## src/rtl/sweep_counter.sv

```systemverilog
// rtl/sweep_counter.sv - prescaled sawtooth/triangle position sweep counter
// Optional load path is built only when SWEEP_COUNTER_LOAD_EN is defined;
// otherwise load/load_val stay on the port list and are ignored.
module sweep_counter #(
  parameter int WIDTH    = 15,
  parameter int PRESCALE = 100,
  parameter int MAX_VAL  = 20000
) (
  input  logic             clk,
  input  logic             rst_n,
  input  logic             en,
  input  logic             mode,
  input  logic             load,
  input  logic [WIDTH-1:0] load_val,
  output logic [WIDTH-1:0] cntd_val,
  output logic             dir,
  output logic             step,
  output logic             turn
);

  localparam logic [15:0]      PRE_LAST = 16'(PRESCALE - 1);
  localparam logic [WIDTH-1:0] MAXV     = WIDTH'(MAX_VAL);
  localparam logic [WIDTH-1:0] ONE      = WIDTH'(1);

  logic [15:0]      presc;
  logic             tick;
  logic [WIDTH-1:0] cur;
  logic [WIDTH-1:0] next_val;
  logic             next_dir;
  logic             next_turn;

  assign tick = en && (presc == PRE_LAST);

`ifdef SWEEP_COUNTER_LOAD_EN
  logic [WIDTH-1:0] load_clamped;
  assign load_clamped = (load_val > MAXV) ? MAXV : load_val;
`else
  logic unused_load;
  assign unused_load = ^{load, load_val};
`endif

  // Next position/direction for a tick; out-of-range values are treated as the top
  always_comb begin
    cur       = (cntd_val > MAXV) ? MAXV : cntd_val;
    next_val  = cur;
    next_dir  = dir;
    next_turn = 1'b0;
    if (!mode) begin
      next_dir = 1'b1;
      if (cur == MAXV) begin
        next_val  = '0;
        next_turn = 1'b1;
      end else begin
        next_val = cur + ONE;
      end
    end else if (dir) begin
      if (cur == MAXV) begin
        next_dir  = 1'b0;
        next_val  = MAXV - ONE;
        next_turn = 1'b1;
      end else begin
        next_val = cur + ONE;
      end
    end else begin
      if (cur == '0) begin
        next_dir  = 1'b1;
        next_val  = ONE;
        next_turn = 1'b1;
      end else begin
        next_val = cur - ONE;
      end
    end
  end

  // Prescaler, position, direction and the registered step/turn pulses
  always_ff @(posedge clk or negedge rst_n) begin
    if (!rst_n) begin
      presc    <= '0;
      cntd_val <= '0;
      dir      <= 1'b1;
      step     <= 1'b0;
      turn     <= 1'b0;
    end
`ifdef SWEEP_COUNTER_LOAD_EN
    else if (load) begin
      // load wins over a coincident tick and restarts the prescale interval
      presc    <= '0;
      cntd_val <= load_clamped;
      step     <= 1'b0;
      turn     <= 1'b0;
    end
`endif
    else begin
      step <= tick;
      turn <= tick && next_turn;
      if (en) begin
        presc <= tick ? 16'd0 : presc + 16'd1;
        if (tick) begin
          cntd_val <= next_val;
          dir      <= next_dir;
        end else if (!mode) begin
          // leaving triangle mode: sawtooth always counts up
          dir <= 1'b1;
        end
      end
    end
  end

endmodule

```

## config.mk

```make
export PLATFORM = ihp-sg13g2
export DESIGN_NAME = sweep_counter
export DESIGN_NICKNAME = d
export VERILOG_FILES = /design/src/rtl/sweep_counter.sv
export SDC_FILE = /design/constraint.sdc
export NUM_CORES = 1
export LEC_CHECK = 0
export BUFFER_PORTS_ARGS = -buffer_cell sg13g2_buf_2
export CAP_MARGIN = 20
export CORE_MARGIN = 20
export CORE_UTILIZATION = 55
export CTS_CLUSTER_DIAMETER = 40
export DETAILED_ROUTE_END_ITERATION = 7
export GPL_TIMING_DRIVEN = 0
export PLACE_DENSITY_LB_ADDON = 0.05
export RECOVER_POWER = 100
export SLEW_MARGIN = 20
export SYNTH_ARGS = -nofsm -noshare
export SYNTH_HDL_FRONTEND = slang
export SYNTH_SLANG_ARGS = --single-unit
```

## constraint.sdc

```tcl
create_clock -name clk -period 2.7 [get_ports clk]
set_input_delay 0.135 -clock clk [delete_from_list [all_inputs] [get_ports clk]]
set_output_delay 0.135 -clock clk [all_outputs]
set_load 0.02 [all_outputs]
```

# [Yosys cells after proc, flatten, opt, wreduce, memory -nomap -nowiden]
# Index checks and enable logic that the tools add are counted.
[classes] mux=16 n_reduce_logical=5 n_eq_ne=3 n_lt_le_gt_ge=1 addsub=3
[op_table] operator="15-bit two-way mux" n=6
[op_table] operator="16-bit by 1-bit adder with 16-bit output, second input constant" n=1
[op_table] operator="16-bit by 7-bit equality test with 1-bit output, second input constant" n=1
[op_table] operator="16-bit two-way mux" n=1
[op_table] operator="15-bit by 1-bit adder with 15-bit output, second input constant" n=1
[op_table] operator="15-bit equality test, second input constant" n=1
[op_table] operator="15-bit greater-than comparator, second input constant" n=1
[op_table] operator="15-bit logical NOT" n=1
[op_table] operator="15-bit by 1-bit subtractor with 15-bit output, second input constant" n=1
[op_table] operator="1-bit two-way mux" n=9
[op_table] operator="2-bit AND reduction" n=2
[op_table] operator="1-bit logical AND" n=2
[op_table] operator="2-bit by 1-bit != test with 1-bit output, second input constant" n=1
[word_totals] register_bits=34 inputBits=20 out_inout_bits=18

# [Longest topological paths before layout]
# Gate-level depths: netlist of run 1.
[logic_depth] depth_word=7 depth_mapped=8

# [Least setup slack after synthesis of run 1]
# OpenSTA, ideal clock, no wires.
[synth_path] path_type="register -> register" startpoint="reg cntd_val[14]" endpoint="reg cntd_val[10]" arrival_ns=1.242 n_path_buf=1 slack_ns=1.335 required_ns=2.578 path_stages_with_launch=7 synth_period_minus_slack_ns=1.365 path_cell_list="dfrbpq_1 -> buf_16 -> nand4_1 -> o21ai_1 -> o21ai_1 -> a221oi_1 -> o21ai_1"
[synth_via] elab_chain_len=6 word_cells_on_any_way=11 classes_between="add/sub (2); order compare (1); eq/ne (1); mux (6); reduce/logical (1)"
[synth_rtl] element="from (decl)" line="15" text="output logic [WIDTH-1:0] cntd_val,"
[synth_rtl] element="from (signal assigned)" line="99" text="cntd_val <= next_val;"
[synth_rtl] element="15-bit greater-than comparator" line="44" text="cur = (cntd_val > MAXV) ? MAXV : cntd_val;"
[synth_rtl] element="15-bit two-way mux (*)" line="44"
[synth_rtl] element="15-bit by 1-bit subtractor with 15-bit output, or another cell as far along" line="70" text="next_val = cur - ONE;"
[synth_rtl] element="15-bit two-way mux, on equally long branches" line="65, 57"
[synth_rtl] element="15-bit two-way mux" line="56" text="end else if (dir) begin"
[synth_rtl] element="15-bit two-way mux (*)" line="48" text="if (!mode) begin"
# Mark *: on every way between the ends. The rest lies on a longest branch, timed or not.
# A chain may end at the register's enable or synchronous reset.

# [Final worst setup path of run 1]
[layout_path] startpoint="reg cntd_val[2]" endpoint="reg cntd_val[10]"
# Same word-level chain as after synthesis.

==> results by group, run 1 <==
Run status
  – Status: finished clean

Final layout
  – Final core utilization: 0.638
  – Area delta synth->final: 10.0%
  – Finished Layout Cells: 339
  – Most frequent cells in the layout: buf_1 (50), dfrbpq_1 (34), o21ai_1 (26)
  – Most common cell after layout, fill and taps aside: buf_1
  – Final net count: 355
  – Layout cell share with drive strength beyond 1: 0.0531
  – # diodes: 0

Floorplanning
  – Area of the die: 0.0163 sq mm
  – Die Y: 128 um
  – Row cnt: 22
  – # IOs: 38
  – Die X: 128 um
  – Initial Util: 0.580
  – # Taps: 0
  – Core Area: 0.00726 sq mm

STA
  – Post-layout minimum cycle time: 2140 ps
  – Worst clock skew: 6.25 ps
  – Relative slew slack: 0.786
  – Max-fanout violation count: 0
  – WHS: between 100 and 150 ps
  – Final period utilization: 0.792
  – Max-slew violations: 0
  – Total negative setup slack: 0 ps
  – Setup-failing EPs final: 0
  – Final hold vios: 0
  – Max Clk Rate: 468 MHz
  – RSZ-0062 raised after global routing: no
  – Tightest Pin Transition: 536 ps

Logic synthesis
  – Mapped Cells: 283
  – Sequential share of the synthesized area: 0.395
  – Distinct cells, synth: 33
  – Most used DFF post-synth: dfrbpq_1
  – Synth Register Bits: 34
  – Syn_area_per_cell: 14.9 sq um
  – Synthesis Warnings: 1
  – Cell Area, Synth: 0.00421 sq mm
  – Syn nets: 303

CTS
  – Hold Buf Count CTS: 0
  – Clock Path Buffers: 2
  – Root buffer cell: buf_4
  – Post-CTS Setup Inserts: 0
  – H-tree level count: 3
  – Clk slew on worst S/H paths: 40 ps
  – Num Clock Sinks: 34
  – CTS tree: done
  – Insertion delay to the later sink of the worst-skew pair: 220 ps
  – Num CTS Buffers: 9
  – Resize count post-CTS: 0

Power
  – Pwr per Cell Area: around 330 mW/mm^2
  – Pleak: 178 nW
  – Worst VDD drop: 3660 uV

Placement
  – Placed insts: 324
  – # port buffers: 20
  – Detailed placer's ending HPWL: 6770 um
  – Placer Congestion: 0.471

Critical path
  – Bufs and invs on worst path: 2
  – Required @ worst endpoint: 2810 ps
  – Slowest CP cell: nor4_1
  – Cell breakdown of the critical path: buf_4 > buf_1 > nor4_1 > nand2_1 > nor4_1 > nor3_1 > a221oi_1 > o21ai_1
  – Worst Path Class, Setup: reg -> reg
  – Crit. End Element: register
  – CP Launch Type: register
  – Arrival time at the worst endpoint: 2250 ps
  – CP Max Fanout: 8
  – Crit-path most repeated cell: nor4_1
  – Delay of the slowest critical-path stage: about 490 ps
  – Cell family with most CP delay: simple AND/OR/NAND/NOR gates

Global routing
  – Pin count of the biggest net entering global routing: 9
  – Vias in the first global route: 2300
  – First-pass GRT wire length: 14100 um
  – Total Routing Usage GR: 0.0771
  – Initial antenna violation count: 0
  – Grt total ovfl: 0

Detailed routing
  – DR vias: roughly 2300
  – TritonRoute pass-1 iters: 4
  – Wire per inst: 26.0 um
  – Metal4 Wirelength: roughly 420 um
  – Routed WL: 8810 um
  – Vias per inst: between 6 and 7
  – DRT Metal2 WL: 4470 um
  – Iter 0 DRT Violations: 179
  – WL Metal3: 3880 um
  – DRC: 0
  – Final ANT Viol Nets: 0

Hold path
  – Hold Crit Class: in -> reg

Run
  – Max Cap Viol: 0
==> cell families after synthesis <==
group,after synthesis,share of synthesized area
AND/OR/NAND/NOR,136,0.311
AO/OA/AOI/OAI,60,0.140
flip-flops,34,0.395
buffers and inverters,27,0.0603
XOR/XNOR,22,0.0758
multiplexers,4,0.0172
==> registers in the layout, summed over array words and instances (netlist names) <==
signal	cells
presc	16
cntd_val	15
dir	1
step	1
turn	1
==> worst register-to-register path, stage by stage, from the launching register on <==
cell and delay [ps]:
dfrbpq_1 180, buf_4 70, buf_1 140, nor4_1 350
nand2_1 240, nor4_1 490, nor3_1 280, a221oi_1 180
o21ai_1 80
==> metal layers <==
layer   global-route usage  vias to the layer above  part of all wire
Metal1                   -                     1141                 -
Metal5                   0                        -            0.0049
Metal2               0.197                     1035              0.51
Metal4             0.00235                        3             0.048
Metal3               0.119                       73              0.44
==> layout make-up <==
class,count,area (sq um)
Sequential cell,34,1670
Clock buffer,9,131
Inverter,11,59.9
Fill cell,415,2630
Multi-Input combinational cell,222,2260
Timing Repair Buffer,41,299
Clock inverter,6,32.7
Buffer,16,189
==> where the power goes <==
group	internal (mW)	total, mW	switching (mW)
logic	0.155	0.377	0.222
registers	0.810	0.883	0.0733
clock network	0.129	0.262	0.133
total	1.09	1.52	0.428
==> final timing paths <==
kind | from | to | slack [ps] | cells after the start
worst max-delay path | cntd_val[2] | cntd_val[10] | 560 | 8
worst min-delay path | en | presc[0] | 100 | 2
worst max register to register | cntd_val[2] | cntd_val[10] | 560 | 8
worst min register to register | presc[15] | presc[15] | 280 | 1
max in group asynchronous | rst_n | step | 2020 | 3
min in group asynchronous | rst_n | cntd_val[3] | 380 | 2
==> metrics by stage <==
step / cell area, sq um / setup slack (ps) / total power [mW]
floorplan: 4210 / 1340 / 1.16
global placement: 4390 / 1020 / 1.26
detailed placement: 4550 / 824 / 1.28
CTS: 4710 / 805 / 1.54
global route: 4640 / 362 / 1.60
finish: 4640 / 562 / 1.52
==> synth_stat cells, types with 7 or more instances <==
| master | instances | area share |
|---|---|---|
| nand3_1 | 20 | 0.043 |
| buf_1 | 7 | 0.012 |
| a21oi_1 | 22 | 0.047 |
| nand4_1 | 14 | 0.036 |
| inv_1 | 11 | 0.014 |
| dfrbpq_1 | 34 | 0.40 |
| nand2_1 | 24 | 0.041 |
| nor4_1 | 10 | 0.026 |
| o21ai_1 | 26 | 0.056 |
| nor2_1 | 19 | 0.033 |
| xnor2_1 | 17 | 0.059 |
| and2_1 | 10 | 0.022 |
Note: power is estimated with default switching activity, not from simulation.
==> inputs of run 2 (changes only) <==
clock period = 2.1 ns   (was 2.7 ns; I/O delays follow)
==> run 2 against run 1 <==
  * Largest cell class unchanged
  * Global-route usage unchanged
  * First-iteration DRC count increased by 20%
  * Clock power rose by 28%
  * Sequential cell count unchanged
  * Critical path depth increased by 2
  * Die area unchanged
  * Largest power group unchanged
  * Register-to-register slack worse by 400 ps
  * Non-clock buffer count up 3
  * Via count increased by 0.40%
  * Highest routed layer is now Metal4
==> results by group, run 2 (same netlist as run 1, synthesis figures left out) <==
Final layout
  – Post-route cell area: 0.00468 sq mm (+0.98%)
  – Final net count: 358 (+0.85%)
  – Largest regs: presc: 16 flops, cntd_val: 15 flops
  – Area delta synth->final: 11.1%
  – # diodes: 0 (unchanged)
  – Most common cell after layout, fill and taps aside: buf_1
  – Layout cell share with drive strength beyond 1: 0.0614 (+0.00831)
  – Number of flip-flops under the largest register name: 16 (unchanged)
  – Biggest register: presc
  – Most frequent cells in the layout: buf_1 (53), dfrbpq_1 (34), o21ai_1 (26)

Power
  – Int Power: 1.41 mW (+29%)
  – Pwr per Cell Area: 419 mW/mm^2 (+28%)
  – Sw frac: 0.283 (+0.00170)
  – Total chip power: 1.96 mW (+29%)
  – Comb pwr share: 0.249 (+0.002)
  – Worst VDD drop: 4510 uV (+23%)
  – Clock network fraction of total power: 0.171 (about the same)
  – Reg power frac: 0.580 (about the same)
  – NetSw: 0.555 mW (+30%)
  – Pleak: 176 nW (-1.2%)

STA
  – Setup slack after layout: 166 ps (-395 ps)
  – WHS: 74.5 ps (-29.4 ps)
  – Final period utilization: 0.921 (+0.129)
  – Total negative setup slack: 0 ps (unchanged)
  – RSZ-0062 raised after global routing: no
  – Tightest Pin Transition: 382 ps (-153 ps)
  – Relative slew slack: 0.848 (+0.0612)
  – Setup-failing EPs final: 0 (unchanged)
  – Max-slew violations: 0 (unchanged)
  – Post-layout minimum cycle time: 1930 ps (-205 ps)
  – Max-fanout violation count: 0 (unchanged)
  – Worst clock skew: 6.67 ps (+0.424 ps)
  – Max Clk Rate: 517 MHz (+11%)
  – Final hold vios: 0 (unchanged)

Critical path
  – Cell family with most CP delay: compound AO/OA/AOI/OAI gates
  – Crit. End Element: register
  – Delay of the slowest critical-path stage: 310 ps (-180 ps)
  – Slowest CP cell: nand4_1
  – Required @ worst endpoint: 2190 ps (-620 ps)
  – CP Max Fanout: 8 (unchanged)
  – Bufs and invs on worst path: 4 (+2)
  – Worst Path Class, Setup: reg -> reg
  – Cell breakdown of the critical path: buf_16 > buf_1 > nand4_1 > o21ai_1 > a21oi_2 > buf_2 > buf_1 > a221oi_1 > a22oi_1 > o21ai_1
  – CP Launch Type: register
  – Arrival time at the worst endpoint: 2030 ps (-220 ps)

Placement
  – Area after DPL: 0.00455 sq mm (unchanged)
  – Detailed placer's ending HPWL: 6770 um (unchanged)
  – Placer Congestion: 0.471 (unchanged)
  – # port buffers: 20 (unchanged)
  – Post-Place Setup Slack: 224 ps (-600 ps)

CTS
  – H-tree level count: 3 (unchanged)
  – Clk slew on worst S/H paths: 40 ps (about the same)
  – Insertion delay to the later sink of the worst-skew pair: 220 ps (about the same)
  – Clock Path Buffers: 2 (unchanged)
  – Num Clock Sinks: 34 (unchanged)
  – CTS tree: done
  – Num CTS Buffers: 9 (unchanged)
  – Root buffer cell: buf_4
  – Hold Buf Count CTS: 0 (unchanged)

Floorplanning
  – Initial Util: 0.580 (unchanged)
  – Area of the die: 0.0163 sq mm (unchanged)
  – Core Area: 0.00726 sq mm (unchanged)
  – # IOs: 38 (unchanged)
  – Die Y: 128 um (unchanged)
  – Row cnt: 22 (unchanged)
  – Die X: 128 um (unchanged)
  – # Taps: 0 (unchanged)

Global routing
  – Vias in the first global route: 2300 (unchanged)
  – Initial antenna violation count: 0 (unchanged)
  – Pin count of the biggest net entering global routing: 9 (unchanged)
  – Grt total ovfl: 0 (unchanged)
  – First-pass GRT wire length: 14100 um (unchanged)
  – Total Routing Usage GR: 0.0771 (unchanged)

Hold path
  – Hold Crit Class: in -> reg

Detailed routing
  – Final ANT Viol Nets: 0 (unchanged)
  – Wire per inst: 26.0 um (about the same)
  – DR vias: 2261 (+0.40%)
  – Vias per inst: 6.61 (-0.48%)
  – TritonRoute pass-1 iters: 4 (unchanged)
  – Routed WL: 8880 um (+0.83%)
  – Iter 0 DRT Violations: 215 (+20%)
  – DRC: 0 (unchanged)

Run status
  – Status: finished clean

Run
  – Max Cap Viol: 0 (unchanged)
[run 2: cell count changes in the layout (fill, tap and decap cells not counted), sizes merged]
cell / previous run / this run
buf: 66 / 69
[run 2: final timing paths]
check                                  start      endpoint  slack, ps  cells after the start
worst max-delay path            cntd_val[14]  cntd_val[10]        170                     10
worst min-delay path                      en      presc[0]         70                      2
worst max register to register  cntd_val[14]  cntd_val[10]        170                     10
worst min register to register     presc[15]     presc[15]        280                      1
max in group asynchronous              rst_n          step       1440                      3
min in group asynchronous              rst_n   cntd_val[3]        350                      2
[run 2: timing repair]
action | in CTS | in global routing
gates resized for setup | 0 | 0
setup buffers | 0 | 3
endpoints found under the setup margin | 0 | 1
[run 2: stage by stage]
step,utilization,std cells
floorplan,-,283
global placement,0.605,303
detailed placement,0.626,324
CTS,0.648,339
global route,0.644,342
finish,0.644,342
[run 2: per-layer routing]
metal	vias to the layer above	wire [um]	GRT usage
Metal1	1149	-	-
Metal2	1041	4510	0.197
Metal3	71	3930	0.119
Metal4	0	445	0.00235
Metal5	-	0	0
[run 2: final cells by class]
type	instances	area [sq um]
Inverter	11	59.9
Sequential cell	34	1670
Timing Repair Buffer	44	321
Clock inverter	6	32.7
Fill cell	409	2580
Buffer	16	189
Multi-Input combinational cell	222	2280
Clock buffer	9	131
[run 2: power by group through the flow]
stage / Combinational, mW / Sequential [mW] / Clock [mW]
floorplan: 0.327 / 1.16 / 0
global placement: 0.478 / 1.15 / 0
detailed placement: 0.501 / 1.15 / 0
CTS: 0.503 / 1.14 / 0.343
global route: 0.537 / 1.15 / 0.367
finish: 0.488 / 1.14 / 0.335
==> inputs of run 3 (changes only) <==
GPL_TIMING_DRIVEN = default   (was 0)
clock period = 2.2 ns   (was 2.1 ns; I/O delays follow)
==> run 3 against run 2 <==
  * Register-to-register slack better by 230 ps
  * Worst setup slack better by 230 ps
  * Maximum frequency up 7.1%
  * Sequential power down 4%
  * Final area down 3.7%
  * Non-clock buffer count down 14
  * Sequential share of layout area up 1.4 points
  * Utilization down 2.4 points
  * First-iteration DRC count down 26%
  * Critical path depth down 2
==> results by group, run 3 (same netlist as run 1, synthesis figures left out) <==
Floorplanning
  – Core Area: 0.00726 sq mm (unchanged)
  – Area of the die: 0.0163 sq mm (unchanged)
  – Row cnt: 22 (unchanged)
  – # Taps: 0 (unchanged)
  – Die Y: 128 um (unchanged)
  – Die X: 128 um (unchanged)
  – # IOs: 38 (unchanged)
  – Initial Util: 0.580 (unchanged)

Detailed routing
  – TritonRoute pass-1 iters: 4 (unchanged)
  – Metal4 Wirelength: 344 um (-23%)
  – Final ANT Viol Nets: 0 (unchanged)
  – Iter 0 DRT Violations: 160 (-26%)
  – WL Metal3: 3720 um (-5.3%)
  – Vias per inst: 6.69 (+1.2%)
  – DRT Metal2 WL: 4340 um (-3.8%)
  – DRC: 0 (unchanged)
  – Routed WL: 8400 um (-5.4%)
  – DR vias: 2195 (-2.9%)
  – Wire per inst: 25.6 um (-1.4%)

Hold path
  – Hold Crit Class: in -> reg
  – Hold path startpoint: en

Global routing
  – Pin count of the biggest net entering global routing: 9 (unchanged)
  – Initial antenna violation count: 0 (unchanged)
  – Total Routing Usage GR: 0.0745 (-0.00254)
  – Vias in the first global route: 2167 (-5.8%)
  – First-pass GRT wire length: 13600 um (-3.5%)
  – Grt total ovfl: 0 (unchanged)

Placement
  – Placer Congestion: 0.470 (about the same)
  – # port buffers: 21 (+5.0%)
  – Detailed placer's ending HPWL: 6330 um (-6.6%)

Critical path
  – Crit. End Element: register
  – CP Launch Point: cntd_val[0]
  – CP Max Fanout: 8 (unchanged)
  – CP Launch Type: register
  – RR Startpoint: cntd_val[0]
  – Worst Path Class, Setup: reg -> reg
  – Arrival time at the worst endpoint: 1910 ps (-120 ps)
  – Required @ worst endpoint: 2300 ps (+110 ps)

Final layout
  – # diodes: 0 (unchanged)
  – Area delta synth->final: 6.98%
  – Most common cell after layout, fill and taps aside: buf_1
  – Biggest register: presc
  – Final net count: 344 (-3.9%)
  – Number of flip-flops under the largest register name: 16 (unchanged)
  – Layout cell share with drive strength beyond 1: 0.0457 (-0.0157)
  – Most frequent cells in the layout: buf_1 (44), dfrbpq_1 (34), o21ai_1 (26)
  – Fill cell count: 404 (-1.2%)
  – Largest regs: presc: 16 flops, cntd_val: 15 flops

CTS
  – Insertion delay to the later sink of the worst-skew pair: 230 ps (about the same)
  – Root buffer cell: buf_4
  – CTS tree: done
  – Num CTS Buffers: 9 (unchanged)
  – Num Clock Sinks: 34 (unchanged)
  – Clock Path Buffers: 2 (unchanged)
  – H-tree level count: 3 (unchanged)
  – Resize count post-CTS: 0 (unchanged)
  – Hold Buf Count CTS: 0 (unchanged)
  – Post-CTS Setup Inserts: 0 (unchanged)
  – Clk slew on worst S/H paths: 40 ps (about the same)

STA
  – Post-layout minimum cycle time: 1810 ps (-129 ps)
  – Worst clock skew: 8.20 ps (+1.53 ps)
  – Tightest Pin Transition: 376 ps (-6.08 ps)
  – Total negative setup slack: 0 ps (unchanged)
  – Max Clk Rate: 554 MHz (+7.1%)
  – Setup-failing EPs final: 0 (unchanged)
  – RSZ-0062 raised after global routing: no
  – Relative slew slack: 0.850 (+0.00243)
  – Final hold vios: 0 (unchanged)
  – Max-slew violations: 0 (unchanged)
  – WHS: 73.7 ps (-0.891 ps)
  – Max-fanout violation count: 0 (unchanged)
  – Final period utilization: 0.820 (-0.100)

Run
  – Max Cap Viol: 0 (unchanged)

Power
  – Worst VDD drop: 4100 uV (-9.1%)
  – Pwr per Cell Area: 413 mW/mm^2 (-1.3%)
  – Pleak: 186 nW (+5.4%)
  – Total chip power: 1.86 mW (-5.0%)

Run status
  – Status: finished clean
## run 3: cell types whose count changed in the layout (fill, tap and decap cells not counted), sizes merged
| cell | previous run | this run |
|---|---|---|
| buf | 69 | 55 |
## run 3: power breakdown
part           total, mW  switching (mW)  internal [mW]
sequential          1.10           0.102          0.995
combinational      0.453           0.268          0.185
clock              0.314           0.156          0.158
total               1.86           0.525           1.34
## run 3: worst max-delay path: stages (launching register included)
cell,delay [ps]
dfrbpq_1,250
nor4_2,260
nand3_1,170
a21oi_1,340
buf_1,250
buf_1,130
nand3b_1,80
a21o_1,120
a21oi_1,80
## run 3: worst paths after layout
check	endpoint	slack, ps	cells after the start
max	cntd_val[2]	390	8
min	presc[0]	70	2
max reg2reg	cntd_val[2]	390	8
min reg2reg	presc[15]	290	1
max in group asynchronous	presc[2]	1400	3
min in group asynchronous	cntd_val[7]	280	1
## run 3: final cells by class
type	count	area, sq um	area share
multi-input combinational	222	2280	0.506
inverter	11	59.9	0.0133
timing repair buffer	46	337	0.0749
clock buffer	9	131	0.0290
sequential	34	1670	0.370
clock inverter	6	32.7	0.00725
## run 3: routing by layer
layer   global-route usage  part of all wire
Metal2               0.189              0.52
Metal3               0.117              0.44
Metal4            0.000293             0.041
Metal5                   0                 0
## run 3: per-stage QoR
stage	instances	cell area, sq um	util	setup slack [ps]
global route	328	4510	0.620	255
finish	328	4510	0.620	395
floorplan	283	4210	-	835
global placement	313	4390	0.604	586
CTS	328	4550	0.627	519
detailed placement	313	4390	0.604	551
